## config.mk

```make
export PLATFORM = asap7
export DESIGN_NAME = fetch_queue
export DESIGN_NICKNAME = d
export VERILOG_FILES = /design/src/rtl/fetch_queue_pkg.sv /design/src/rtl/fifo_sync.sv /design/src/rtl/fetch_queue.sv
export SDC_FILE = /design/constraint.sdc
export NUM_CORES = 1
export LEC_CHECK = 0
export BUFFER_PORTS_ARGS = -buffer_cell BUFx2_ASAP7_75t_R
export CAP_MARGIN = 20
export CORE_MARGIN = 2
export CORE_UTILIZATION = 30
export CORNER = TC
export CTS_BUF_LIST = BUFx2_ASAP7_75t_R BUFx4_ASAP7_75t_R BUFx8_ASAP7_75t_R
export CTS_CLUSTER_DIAMETER = 5
export DETAILED_ROUTE_END_ITERATION = 8
export GPL_TIMING_DRIVEN = 0
export HOLD_SLACK_MARGIN = 12.0
export PLACE_DENSITY = 0.52
export SYNTH_ARGS = -nofsm -noshare
export SYNTH_HDL_FRONTEND = slang
export SYNTH_HIERARCHICAL = 1
export SYNTH_MINIMUM_KEEP_SIZE = 0
export SYNTH_SLANG_ARGS = --single-unit
```

## constraint.sdc

```tcl
# times in ps, capacitances in fF
create_clock -name clk -period 675 [get_ports clk]
set_clock_uncertainty 20 [all_clocks]
set_input_delay 135 -clock clk [delete_from_list [all_inputs] [get_ports clk]]
set_output_delay 135 -clock clk [all_outputs]
set_load 0.5 [all_outputs]
```

## src/rtl/fetch_queue_pkg.sv

```systemverilog
// fetch_queue_pkg: default sizing constants shared by the fetch queue slice.
// No ports; holds no parameter-dependent typedefs so every instance can be
// resized independently.
package fetch_queue_pkg;

    localparam int unsigned FQ_DEPTH_DEFAULT       = 4;
    localparam int unsigned FQ_INSTR_WIDTH_DEFAULT = 32;
    localparam int unsigned FQ_PC_WIDTH_DEFAULT    = 4;

endpackage : fetch_queue_pkg

```

## src/rtl/fifo_sync.sv

```systemverilog
// fifo_sync: single-clock DEPTH x WIDTH FIFO with occupancy count and flush.
// Ports:
//   clk, rst        clock, synchronous active-high reset
//   flush           empties the FIFO; wins over push and pop
//   push, wdata     write one word (caller guarantees not full)
//   pop             drop the head word (caller guarantees not empty)
//   rdata           head word (raw storage, meaningful only when count != 0)
//   count           occupancy 0..DEPTH
module fifo_sync #(
    parameter int unsigned WIDTH = 36,
    parameter int unsigned DEPTH = 4
) (
    input  logic                     clk,
    input  logic                     rst,
    input  logic                     flush,
    input  logic                     push,
    input  logic [WIDTH-1:0]         wdata,
    input  logic                     pop,
    output logic [WIDTH-1:0]         rdata,
    output logic [$clog2(DEPTH):0]   count
);

    localparam int unsigned AW = $clog2(DEPTH);
    localparam int unsigned CW = AW + 1;

    logic [WIDTH-1:0] mem [DEPTH];
    logic [AW-1:0]    wr_ptr;
    logic [AW-1:0]    rd_ptr;

    assign rdata = mem[rd_ptr];

    // Pointers wrap naturally because DEPTH is a power of two.
    always_ff @(posedge clk) begin
        if (rst || flush) begin
            wr_ptr <= '0;
            rd_ptr <= '0;
            count  <= '0;
        end else begin
            if (push) wr_ptr <= wr_ptr + AW'(1);
            if (pop)  rd_ptr <= rd_ptr + AW'(1);
            case ({push, pop})
                2'b10:   count <= count + CW'(1);
                2'b01:   count <= count - CW'(1);
                default: count <= count;
            endcase
        end
    end

    // Storage array; no reset needed, contents are qualified by count.
    always_ff @(posedge clk) begin
        if (push && !flush && !rst) mem[wr_ptr] <= wdata;
    end

endmodule : fifo_sync

```

## src/rtl/fetch_queue.sv

```systemverilog
// fetch_queue: instruction fetch PC, memory request issue and decode-side queue.
// Ports:
//   clk, rst                      clock, synchronous active-high reset
//   o_mem_req, o_mem_addr         read request / address to instruction memory
//   i_mem_ready                   memory accepts the request this cycle
//   i_mem_data                    read data, one cycle after an accepted request
//   i_redirect, i_redirect_pc     taken branch: flush and refetch at target
//   o_valid, i_ready              decode handshake
//   o_instruction, o_pc           head entry (zero when nothing is presented)
// Build option: FETCH_QUEUE_BYPASS_EN lets a response reach the outputs in its
// arrival cycle when the queue is empty.
module fetch_queue
    import fetch_queue_pkg::*;
#(
    parameter int unsigned INSTR_WIDTH = FQ_INSTR_WIDTH_DEFAULT,
    parameter int unsigned PC_WIDTH    = FQ_PC_WIDTH_DEFAULT,
    parameter int unsigned DEPTH       = FQ_DEPTH_DEFAULT
) (
    input  logic                   clk,
    input  logic                   rst,
    output logic                   o_mem_req,
    output logic [PC_WIDTH-1:0]    o_mem_addr,
    input  logic                   i_mem_ready,
    input  logic [INSTR_WIDTH-1:0] i_mem_data,
    input  logic                   i_redirect,
    input  logic [PC_WIDTH-1:0]    i_redirect_pc,
    output logic                   o_valid,
    input  logic                   i_ready,
    output logic [INSTR_WIDTH-1:0] o_instruction,
    output logic [PC_WIDTH-1:0]    o_pc
);

    localparam int unsigned CW    = $clog2(DEPTH) + 1;
    localparam int unsigned WIDTH = INSTR_WIDTH + PC_WIDTH;

    logic [PC_WIDTH-1:0] fetch_pc;
    logic [PC_WIDTH-1:0] inflight_pc;
    logic                inflight;
    logic                kill;

    logic [CW-1:0]       count;
    logic [WIDTH-1:0]    head;
    logic                head_valid;
    logic                rsp_live;
    logic                accept;
    logic                push;
    logic                pop;

    // Issue only when the queue can absorb this request on top of any in-flight one.
    assign o_mem_req  = !rst && !i_redirect && ((count + CW'(inflight)) < CW'(DEPTH));
    assign o_mem_addr = fetch_pc;
    assign accept     = o_mem_req && i_mem_ready;

    // A response is dropped in reset, in a redirect cycle, or when marked killed.
    assign rsp_live   = !rst && !i_redirect && inflight && !kill;
    assign head_valid = !rst && (count != '0);

    // Decode-side view and FIFO control.
    always_comb begin
        push          = rsp_live;
        pop           = head_valid && i_ready && !i_redirect;
        o_valid       = head_valid;
        o_instruction = head_valid ? head[WIDTH-1 -: INSTR_WIDTH] : '0;
        o_pc          = head_valid ? head[PC_WIDTH-1:0] : '0;
`ifdef FETCH_QUEUE_BYPASS_EN
        if (rsp_live && !head_valid) begin
            o_valid       = 1'b1;
            o_instruction = i_mem_data;
            o_pc          = inflight_pc;
            push          = !i_ready;
        end
`endif
    end

    // Fetch PC and in-flight tracking; redirect overrides the PC advance.
    always_ff @(posedge clk) begin
        if (rst) begin
            fetch_pc    <= '0;
            inflight    <= 1'b0;
            inflight_pc <= '0;
            kill        <= 1'b0;
        end else begin
            inflight <= accept;
            kill     <= i_redirect ? inflight : 1'b0;
            if (accept) begin
                fetch_pc    <= fetch_pc + PC_WIDTH'(1);
                inflight_pc <= fetch_pc;
            end
            if (i_redirect) fetch_pc <= i_redirect_pc;
        end
    end

    fifo_sync #(
        .WIDTH (WIDTH),
        .DEPTH (DEPTH)
    ) u_fifo (
        .clk   (clk),
        .rst   (rst),
        .flush (i_redirect),
        .push  (push),
        .wdata ({i_mem_data, inflight_pc}),
        .pop   (pop),
        .rdata (head),
        .count (count)
    );

endmodule : fetch_queue

```

After elaboration in Yosys (flattened, before gate mapping)
Memories as Yosys holds them, arrays and structs flattened. A register that Yosys moved wholly into a read port is not among the register bits. Cells that the tools add are included.

Bits in latches: 0. Bits in registers: 17. Bits in read-only memories: 0. Memories: 1. RAM bits: 144.

Divide/modulo/power cells: 0. Shift-type cells: 0. Equality and inequality tests: 2. Reductions and logical operators: 18. Multipliers: 0. Order comparisons: 1. $add $sub $neg: 6. Muxes and demuxes: 9. Bitwise gates (word level): 1.

Memories: u_fifo.mem (depth 4, width 36, rd ports 1, clocked after memory_dff 1, write ports 1, line fifo_sync.sv:26) `logic [WIDTH-1:0] mem [DEPTH];`.

Operator list (count): 32-bit two-way mux (1); 4-bit two-way mux (3); 1-bit logical AND (10); 3-bit case mux with 2 select lines (1); 2-bit by 1-bit adder with 2-bit output (second input constant) (2); 4-bit by 1-bit adder with 4-bit output (second input constant) (1); 2-bit two-way mux (2); 2-bit nonzero test (2); 3-bit by 1-bit adder with 3-bit output (1); 3-bit by 1-bit adder with 3-bit output (second input constant) (1); 1-bit logical NOT (3); 3-bit < comparator (second input constant) (1); 3-bit nonzero test (1); 3-bit by 1-bit subtractor with 3-bit output (second input constant) (1); 2-bit by 1-bit == test with 1-bit output (second input constant) (1); 2-bit == test (second input constant) (1); 1-bit two-way mux (2); 2-bit OR reduction (1); 1-bit logical OR (1); 1-bit inverter (1).

Logic depth before layout (Yosys ltp)
Gate-level depths: netlist of the first run.

Depth after elaboration: 8. Mapped depth: 9.

By module
Netlist of the first run, hierarchy kept.

Modules (own cells, without submodules): fifo_sync (cells an instance 790, instances 1, area an instance 100.894 µm²); fetch_queue (cells an instance 112, instances 1, area an instance 12.218 µm²).

Worst setup path after synthesis of the first run
OpenSTA, ideal clock, no wires.

Path kind: input-to-output. Start point: in rst. End point: out o_instruction[0]. Required time: 520.0 ps. Path slack: 284.2 ps. Arrival time: 235.8 ps. Buffers on the path: 2. Cell stages on the path: 4. Cell sequence: BUFx6f > INVx1 > BUFx2 > AND3x1.

Word-level cells in the longest chain between the ends: 3.

Ends and longest elaborated chain: start, declared (line fetch_queue.sv:20) `input logic rst,`; 1-bit logical NOT (line fetch_queue.sv:56) `assign head_valid = !rst && (count != '0);`; 1-bit logical AND (line fetch_queue.sv:56); 32-bit two-way mux (line fetch_queue.sv:63) `o_instruction = head_valid ? head[WIDTH-1 -: INSTR_WIDTH] : '0;`; end, declared (line fetch_queue.sv:29) `output logic [INSTR_WIDTH-1:0] o_instruction,`.

Every way passes these cells.

==> results.cfg, run 1 <==
[clock_tree]
cts_sinks = 163
clockBufferDepth = 2
cts_tree = built
clk_transition_reported_paths_ps = 19
cts-buffers-inserted = 17
cts_max_level = 4
cts-root-buf = BUFx4
postCtsSetupBuffers = 0
cts_resized = 0
clock_latency_ps = 79
cts-hold-fix-buffers = 0

[critical_path]
crit_chain = BUFx2 -> BUFx3 -> BUFx2 -> OA211x2 -> AO21x1 -> AND3x1 -> BUFx2
critPathLaunchType = flip-flop
cp_common_cell = BUFx2
arrival_ps = 341
max_stage_delay_ps = 50
cp_num_cells = 7
worstRegToRegCells = 9
cp_max_fo = 10
crit_type = reg -> out
cp.required_ps = 520
cp_num_buf_inv = 4
end_kind = primary output
path_delay_family = buffers and inverters
crit_slowest_cell = DFFHQNx1

[floorplan]
num_rows = 71
die_x_um = 23.4
dieArea_um2 = 548
start_util_pct = 30.5
core-area_um2 = 371
ios = 83
die_h_um = 23.4

[finish]
syn2layout_area_growth_pct = 12.6
final_nets = 1044
fillers = 1876
antenna_cells = 0
final_common_cell = NOR2x1
finalInstanceArea_um2 = 127
final_layout_size_suffix_gt1_share_pct = 30.5
final_cell_mix = NOR2x1 (180), DFFHQNx1 (163), AO21x1 (159)

[synth]
synth_area_per_cell_um2 = 0.125
yosys_warnings = 33
ys_async_sr_fraction_pct = 0
synth_nets = 943
synth_seq_cells = 163
syn-instance-count = 902
synth_area_um2 = 113
ys_types = 31
ys_seq_area_share_pct = 42.0
synthFlopType = DFFHQNx1

[grt]
grt_overflow = 0
track_usage_pct = 6.00
grt_max_degree = 17
grt_pass1_wl_um = 4110
first_global_vias = 7073

[job]
cap_viol_max_count = 0

[drt]
wl_per_cell_um = 2.39
via_per_inst = 6.66
vias = 7695
dr.pass1.iters = 4
wl_um = 2760
route.detailed.drc = 0
ant_nets = 0
drtIter0Drc = 122

[power]
leakagePower_nw = 130
powerDensity_nw_per_um2 = 4660
vdd_ir_drop_max_v = 0.00165

[sta]
timing.slew.headroom_pct = 77.5
hold_viol = 0
fmax_ghz = 2.02
worstMarginPinSlew_ps = 72.0
finalSetupViolCount = 0
post-route-min-period_ps = 496
fin_tns_setup_ps = 0
period_share_pct = 73.4
rsz0062_at_grt = no
slew_violations = 0

[outcome]
status = finished clean

[place]
place_area_um2 = 123
hpwl_um = 1930
port-buffer-count = 82
routabilityCongestion = 0.543

[min_path]
min_path_type = reg -> reg
whs_path_depth = 2
## worst register-to-register path, stage delays in order, from the launching register on
cell	delay (ps)
DFFHQNx1	67
INVx1	22
OR3x1	36
BUFx2	35
BUFx2	42
AND3x1	32
INVx1	33
AND3x1	39
OA21x2	25
OA21x2	20
## layout make-up
type / instances / area [µm²] / share of cell area [%]
flip-flops and latches: 163 / 47.5 / 37.3
repair buffers: 82 / 5.98 / 4.69
multi-input cells: 574 / 53.7 / 42.1
clock buffers: 21 / 3.50 / 2.75
well taps: 142 / 4.14 / 3.25
plain buffers: 69 / 7.70 / 6.04
inverters: 96 / 4.20 / 3.30
clock inverters: 9 / 0.685 / 0.538
## path summary, 6_finish.rpt
check                     from                end  slack (ps)
max                  flip-flop  o_instruction[18]         179
min          u_fifo/mem[0][13]  u_fifo/mem[0][13]          48
max reg2reg    u_fifo/count[1]    u_fifo/count[1]         294
min reg2reg  u_fifo/mem[0][13]  u_fifo/mem[0][13]          48
## cell usage after synthesis, types with 3 or more instances
cell,instances,area [µm²]
OA21x2,8,0.816
BUFx6f,5,0.729
OR3x1,8,0.700
INVx1,96,4.20
AND3x1,46,4.02
AO21x2,63,6.43
OA211x2,41,4.78
DFFHQNx1,163,47.5
AND4x1,4,0.408
NOR2x1,180,15.7
BUFx3,13,1.14
AO21x1,159,13.9
BUFx12f,10,2.62
AND2x2,4,0.350
XNOR2x2,3,0.481
BUFx2,36,2.62
BUFx4f,5,0.583
NAND2x1,40,3.50
## state kept, by name (all words and copies together), names as in the netlist, named ones only
signal / flops
inflight: 1
inflight_pc: 4
kill: 1
o_mem_addr: 4
u_fifo/count: 3
u_fifo/mem: 144
u_fifo/rd_ptr: 2
u_fifo/wr_ptr: 2
## cell families (layout without fill, tap and decap cells)
group,count (synthesis),count (layout),share of synthesized area (%)
flip-flops,163,163,42.0
buffers and inverters,165,277,10.5
AO/OA/AOI/OAI,279,279,23.9
XOR/XNOR,3,3,0.425
AND/OR/NAND/NOR,292,292,23.1
## per-layer routing
layer	global-route usage (%)	up-vias	wire (µm)
M4	2.04	64	178
M2	13.9	4201	1220
M6	0	0	0
M7	0	-	0
M3	11.6	280	1280
M5	1.76	0	87
M1	-	3150	-
## report_power, final
part / switching [mW] / internal, mW / total (mW)
Combinational: 0.0272 / 0.0421 / 0.0693
Clock: 0.104 / 0.104 / 0.208
Sequential: 0.00976 / 0.307 / 0.317
## per-stage QoR
| step | util (%) | setup slack, ps | hold slack, ps | std cells | total power [mW] |
|---|---|---|---|---|---|
| 2_1_floorplan | - | 284 | 43.8 | 902 | 0.383 |
| 3_3_place_gp | 33.3 | 190 | 47.0 | 1126 | 0.397 |
| 3_5_place_dp | 33.3 | 192 | 47.6 | 1126 | 0.397 |
| 4_1_cts | 34.4 | 173 | 47.8 | 1156 | 0.599 |
| 5_1_grt | 34.4 | 158 | 48.8 | 1156 | 0.612 |
| 6_report | 34.4 | 179 | 47.8 | 1156 | 0.594 |
(Power assumes the default switching activity.)
==> run 2: changes to the inputs <==
Settings changed: ABC_AREA from default to 1.
Clock period 675 ps to 470 ps, I/O delays scaled along.
==> results.cfg, run 2 <==
[synth]
synth_top_cell_by_area = DFFHQNx1
synth_area_um2 = 121
synthXorXnorAreaFrac_pct = 0.265
ys_async_sr_fraction_pct = 0
synth_simple_gate_area_share_pct = 20.6
ys_top_cells_by_count = DFFHQNx1 (163), INVx1 (162), AO21x1 (152), NAND2x1 (143), OAI21x1 (117)
yosys_warnings = 33
yosysMostFrequentCell = DFFHQNx1
synth_compound_area_share_pct = 27.6
yosys.area.top_type_share_pct = 39.2
syn-instance-count = 981
synth_comb_area_leader = compound AO/OA/AOI/OAI gates
synthAdderAreaFrac_pct = 0
synth_nets = 1022
ys_seq_area_share_pct = 39.2
synth_seq_cells = 163
synthFlopType = DFFHQNx1
ys_types = 24
synth_area_per_cell_um2 = 0.124
synth_area_leaders = DFFHQNx1 (39%), OAI21x1 (11%), AO21x1 (11%), NAND2x1 (10%), INVx1 (5.8%)

[clock_tree]
clock_latency_ps = 80
cts-root-buf = BUFx4
clk_transition_reported_paths_ps = 18
postCtsSetupBuffers = 0
cts_max_level = 4
clockBufferDepth = 2
cts_sinks = 163
cts_tree = built
cts-buffers-inserted = 17

[grt]
grt_max_degree = 17
grt.m2_usage_pct = 13.3
grtUsagem4_pct = 2.21
grt_overflow = 0
track_usage_pct = 5.73
grt_pass1_wl_um = 4160
grt_use_m3_pct = 10.9
top_usage_layer = M2
first_global_vias = 7437

[floorplan]
core-area_um2 = 395
ios = 83
start_util_pct = 30.7
die_x_um = 24.1
die_h_um = 24.1
dieArea_um2 = 581
num_rows = 73

[sta]
finalSetupViolCount = 0
fmax_ghz = 2.23
rsz0062_at_grt = no
fin_tns_setup_ps = 0
hold_viol = 0
period_share_pct = 95.3
setup_ws_ps = 22.1
post-route-min-period_ps = 448
timing.slew.headroom_pct = 71.2
worstMarginPinSlew_ps = 92.1
slew_violations = 0

[critical_path]
cp_max_fo = 10
max_stage_delay_ps = 51
cp_num_buf_inv = 4
critPathLaunchType = flip-flop
cp.required_ps = 356
arrival_ps = 334
crit_type = reg -> out
crit_chain = BUFx3 -> INVx2 -> BUFx2 -> AO21x1 -> AO21x1 -> NAND2x1 -> AND2x2 -> BUFx2
path_delay_family = buffers and inverters
crit_slowest_cell = DFFHQNx1
end_kind = primary output

[power]
powerDensity_nw_per_um2 = 5890
p_sw_share_pct = 24.7
p_int_mw = 0.608
switchingPower_mw = 0.199
leakagePower_nw = 145
finalPower_mw = 0.807
seqPwrFrac_pct = 54.9
p_clk_share_pct = 35.2
p_comb_share_pct = 9.9
vdd_ir_drop_max_v = 0.00213

[finish]
fillers = 2049
final_nets = 1146
final_common_cell = DFFHQNx1
final_cell_mix = DFFHQNx1 (163), INVx1 (160), AO21x1 (152)
largest_reg_flops = 144
antenna_cells = 0
top_register = u_fifo/mem
final_layout_size_suffix_gt1_share_pct = 24.5
syn2layout_area_growth_pct = 13.1
fin_cells = 1262

[min_path]
min_path_type = in -> reg

[drt]
drtIter0Drc = 80
wl_per_cell_um = 2.17
wl_um = 2740
vias = 7766
route.detailed.drc = 0
dr.pass1.iters = 4
via_per_inst = 6.15
ant_nets = 0

[place]
dp.cells = 1209
hpwl_um = 2000
place_ws_ps = 76.7
routabilityCongestion = 0.533
port-buffer-count = 82

[outcome]
status = finished clean

[job]
cap_viol_max_count = 0
## run 2: cell types whose count changed after synthesis, sizes merged, moves of 12 or more
cell	change
AND2	+39
AND3	-38
AO21	-70
AOI21	+49
BUF	-12
INV	+72
NAND2	+119
NOR2	-133
OA211	-41
OAI21	+115
## run 2: cell families (layout without fill, tap and decap cells)
| kind of cell | Yosys count | after routing |
|---|---|---|
| AOI/OAI and AO/OA | 325 | 325 |
| DFF | 163 | 163 |
| and+or+nand+nor | 266 | 266 |
| buffers and inverters | 225 | 360 |
| xor gates and xnor gates | 2 | 2 |
## run 2: path summary, 6_finish.rpt
check	startpoint	endpoint	slack, ps	depth (start not counted)
max	flip-flop	o_instruction[9]	22	8
min	i_mem_data[27]	u_fifo/mem[0][31]	16	3
max reg2reg	u_fifo/count[0]	u_fifo/count[2]	130	11
min reg2reg	o_mem_addr[3]	inflight_pc[3]	31	1
## run 2: metal layers
layer	share of wire [%]	wire, µm
M7	0	0
M6	0	0
M5	2.9	80
M4	6.1	166
M3	46	1260
M2	45	1220
## run 2: cell type report
| cell class | instances | area (µm²) | area share (%) |
|---|---|---|---|
| clock inverter | 10 | 0.758 | 0.553 |
| tap | 146 | 4.26 | 3.11 |
| multi-input combinational | 593 | 58.7 | 42.8 |
| clock buffer | 20 | 3.12 | 2.28 |
| timing repair buffer | 105 | 7.65 | 5.58 |
| buffer | 57 | 7.64 | 5.57 |
| sequential | 163 | 47.5 | 34.7 |
| inverter | 168 | 7.46 | 5.45 |
## run 2: through the flow
step                      hold slack [ps]  area [µm²]  utilization, %
final                                15.9         137            34.7
after global routing                 12.2         137            34.7
after CTS                            12.1         136            34.4
after detailed placement             32.9         131            33.3
after global placement               32.5         131            33.3
after floorplan                      31.3         121               -
## run 2: repair_timing
action | 4_1_cts | 5_1_grt
hold buffers | 7 | 16
resized for setup | 1 | 4
endpoints found under the hold margin | 7 | 16
setup endpoints to repair | 22 | 21
pin swaps | 0 | 0
## run 2: tightest hold or removal path, cell delays in order
cell and delay [ps]:
BUFx2 17, NOR2x1 11, AOI21x1 8
## run 2: power by group through the flow
stage               Combinational [mW]  Sequential, mW  Clock [mW]
floorplan                       0.0612           0.457           0
global placement                0.0767           0.458           0
detailed placement              0.0771           0.459           0
CTS                             0.0782           0.444       0.290
global route                    0.0843           0.443       0.302
finish                          0.0795           0.443       0.284
==> run 3: changes to the inputs <==
Settings changed: GPL_TIMING_DRIVEN 0 to default.
Clock period 470 ps to 480 ps, I/O delays scaled along.
==> results.cfg, run 3 (synthesis gave the netlist of run 2 again) <==
[place]
routabilityCongestion = 0.524
place_ws_ps = 66.2
port-buffer-count = 82
hpwl_um = 1630

[clock_tree]
cts_tree = built
cts-buffers-inserted = 17
cts-root-buf = BUFx4
cts_sinks = 163
cts_max_level = 4
clk_transition_reported_paths_ps = 18
clockBufferDepth = 2
clock_latency_ps = 80

[finish]
largest_reg_flops = 144
final_nets = 1091
ff_latch_area_um2 = 47.6
final_cell_mix = DFFHQNx1 (161), INVx1 (160), AO21x1 (152)
top_register = u_fifo/mem
antenna_cells = 0
final_common_cell = DFFHQNx1
multiInputGateArea_um2 = 58.7
fillers = 1948
syn2layout_area_growth_pct = 8.29
final_layout_size_suffix_gt1_share_pct = 20.9

[outcome]
status = finished clean

[floorplan]
start_util_pct = 30.7
ios = 83
core-area_um2 = 395
num_rows = 73
die_h_um = 24.1
die_x_um = 24.1
dieArea_um2 = 581

[sta]
hold-worst-slack_ps = 17.4
timing.slew.headroom_pct = 50.1
post-route-min-period_ps = 455
worstMarginPinSlew_ps = 160
finalSetupViolCount = 0
hold_viol = 0
period_share_pct = 94.8
rsz0062_at_grt = no
setup_ws_ps = 25.2
fin_tns_setup_ps = 0
slew_violations = 0
fmax_ghz = 2.20

[critical_path]
end_kind = primary output
worstRegToRegCells = 11
cp.required_ps = 364
endpoint = o_instruction[11]
arrival_ps = 339
cp_max_fo = 29
regToRegStartpoint = u_fifo/count[0]
crit_type = reg -> out
r2r-end = u_fifo/count[2]
critPathLaunchType = flip-flop
rrSetupSlack_ps = 132

[grt]
grt_max_degree = 73
first_global_vias = 7166
grt_overflow = 0
grt_pass1_wl_um = 3760
track_usage_pct = 5.06

[drt]
dr.pass1.iters = 3
route.detailed.drc = 0
drtIter0Drc = 133
wl_per_cell_um = 2.00
via_per_inst = 6.20
ant_nets = 0
vias = 7501
wl_um = 2420

[power]
leakagePower_nw = 132
powerDensity_nw_per_um2 = 6160
vdd_ir_drop_max_v = 0.00198

[min_path]
whs_path_depth = 3
min_from = i_mem_data[24]
min_path_type = in -> reg

[job]
cap_viol_max_count = 0
==> run 3: changes by cell type in the layout (fill, tap and decap cells not counted), moves of 3 or more <==
cell,delta
BUFx2,-39
BUFx4f,-5
INVx4,+3
BUFx12f,-15
BUFx3,-7
BUFx6f,+8
==> run 3: timing repair <==
| action | 4_1_cts | 5_1_grt |
|---|---|---|
| setup buffers | 0 | 1 |
| hold buffers | 1 | 6 |
| setup endpoints to repair | 19 | 27 |
| resized for setup | 1 | 2 |
| endpoints found under the hold margin | 1 | 6 |
==> run 3: metal layers <==
metal  routed length [µm]  share of wire, %  up-vias  global-route usage [%]
M7                      0                 0        -                       0
M6                      0                 0        0                       0
M1                      -                 -     3206                       -
M4                    148               6.1       63                    1.91
M5                     66               2.7        0                    1.35
M2                   1100                45     4013                    11.7
M3                   1110                46      219                    9.70
==> run 3: final cells by class <==
class | count | share of cell area, %
Clock buffer | 21 | 2.59
Clock inverter | 11 | 0.733
Inverter | 168 | 5.69
Multi-Input combinational cell | 593 | 44.7
Sequential cell | 163 | 36.2
Tap cell | 146 | 3.24
Timing Repair Buffer | 107 | 6.83
==> run 3: per-stage QoR <==
stage	total power [mW]	cells	utilization, %	cell area [µm²]
floorplan	0.508	981	-	121
global placement	0.523	1169	32.0	126
detailed placement	0.523	1169	32.0	126
CTS	0.817	1202	33.1	131
global route	0.833	1209	33.2	131
finish	0.809	1209	33.2	131
==> run 3: critical path, stage by stage (launching register included) <==
cell and delay [ps]:
DFFHQNx2 62, INVx2 36, BUFx6f 44, AO21x1 29, AO21x1 24, NAND2x1 14
AND2x2 21, BUFx2 17
==> run 3: power by group <==
group          switching, mW  leakage, nW  total [mW]  internal [mW]
Combinational         0.0365         90.7      0.0743         0.0377
Clock                  0.156         5.68       0.301          0.145
Sequential            0.0102         35.8       0.434          0.424
==> run 3: worst min path at each step <==
stage	slack (ps)	end
after CTS	12	u_fifo/mem[0][31]
after detailed placement	33	u_fifo/mem[0][29]
after global placement	32	inflight_pc[3]
after global routing	12	u_fifo/mem[0][18]
final	17	u_fifo/mem[0][28]
after floorplan	31	u_fifo/mem[0][10]
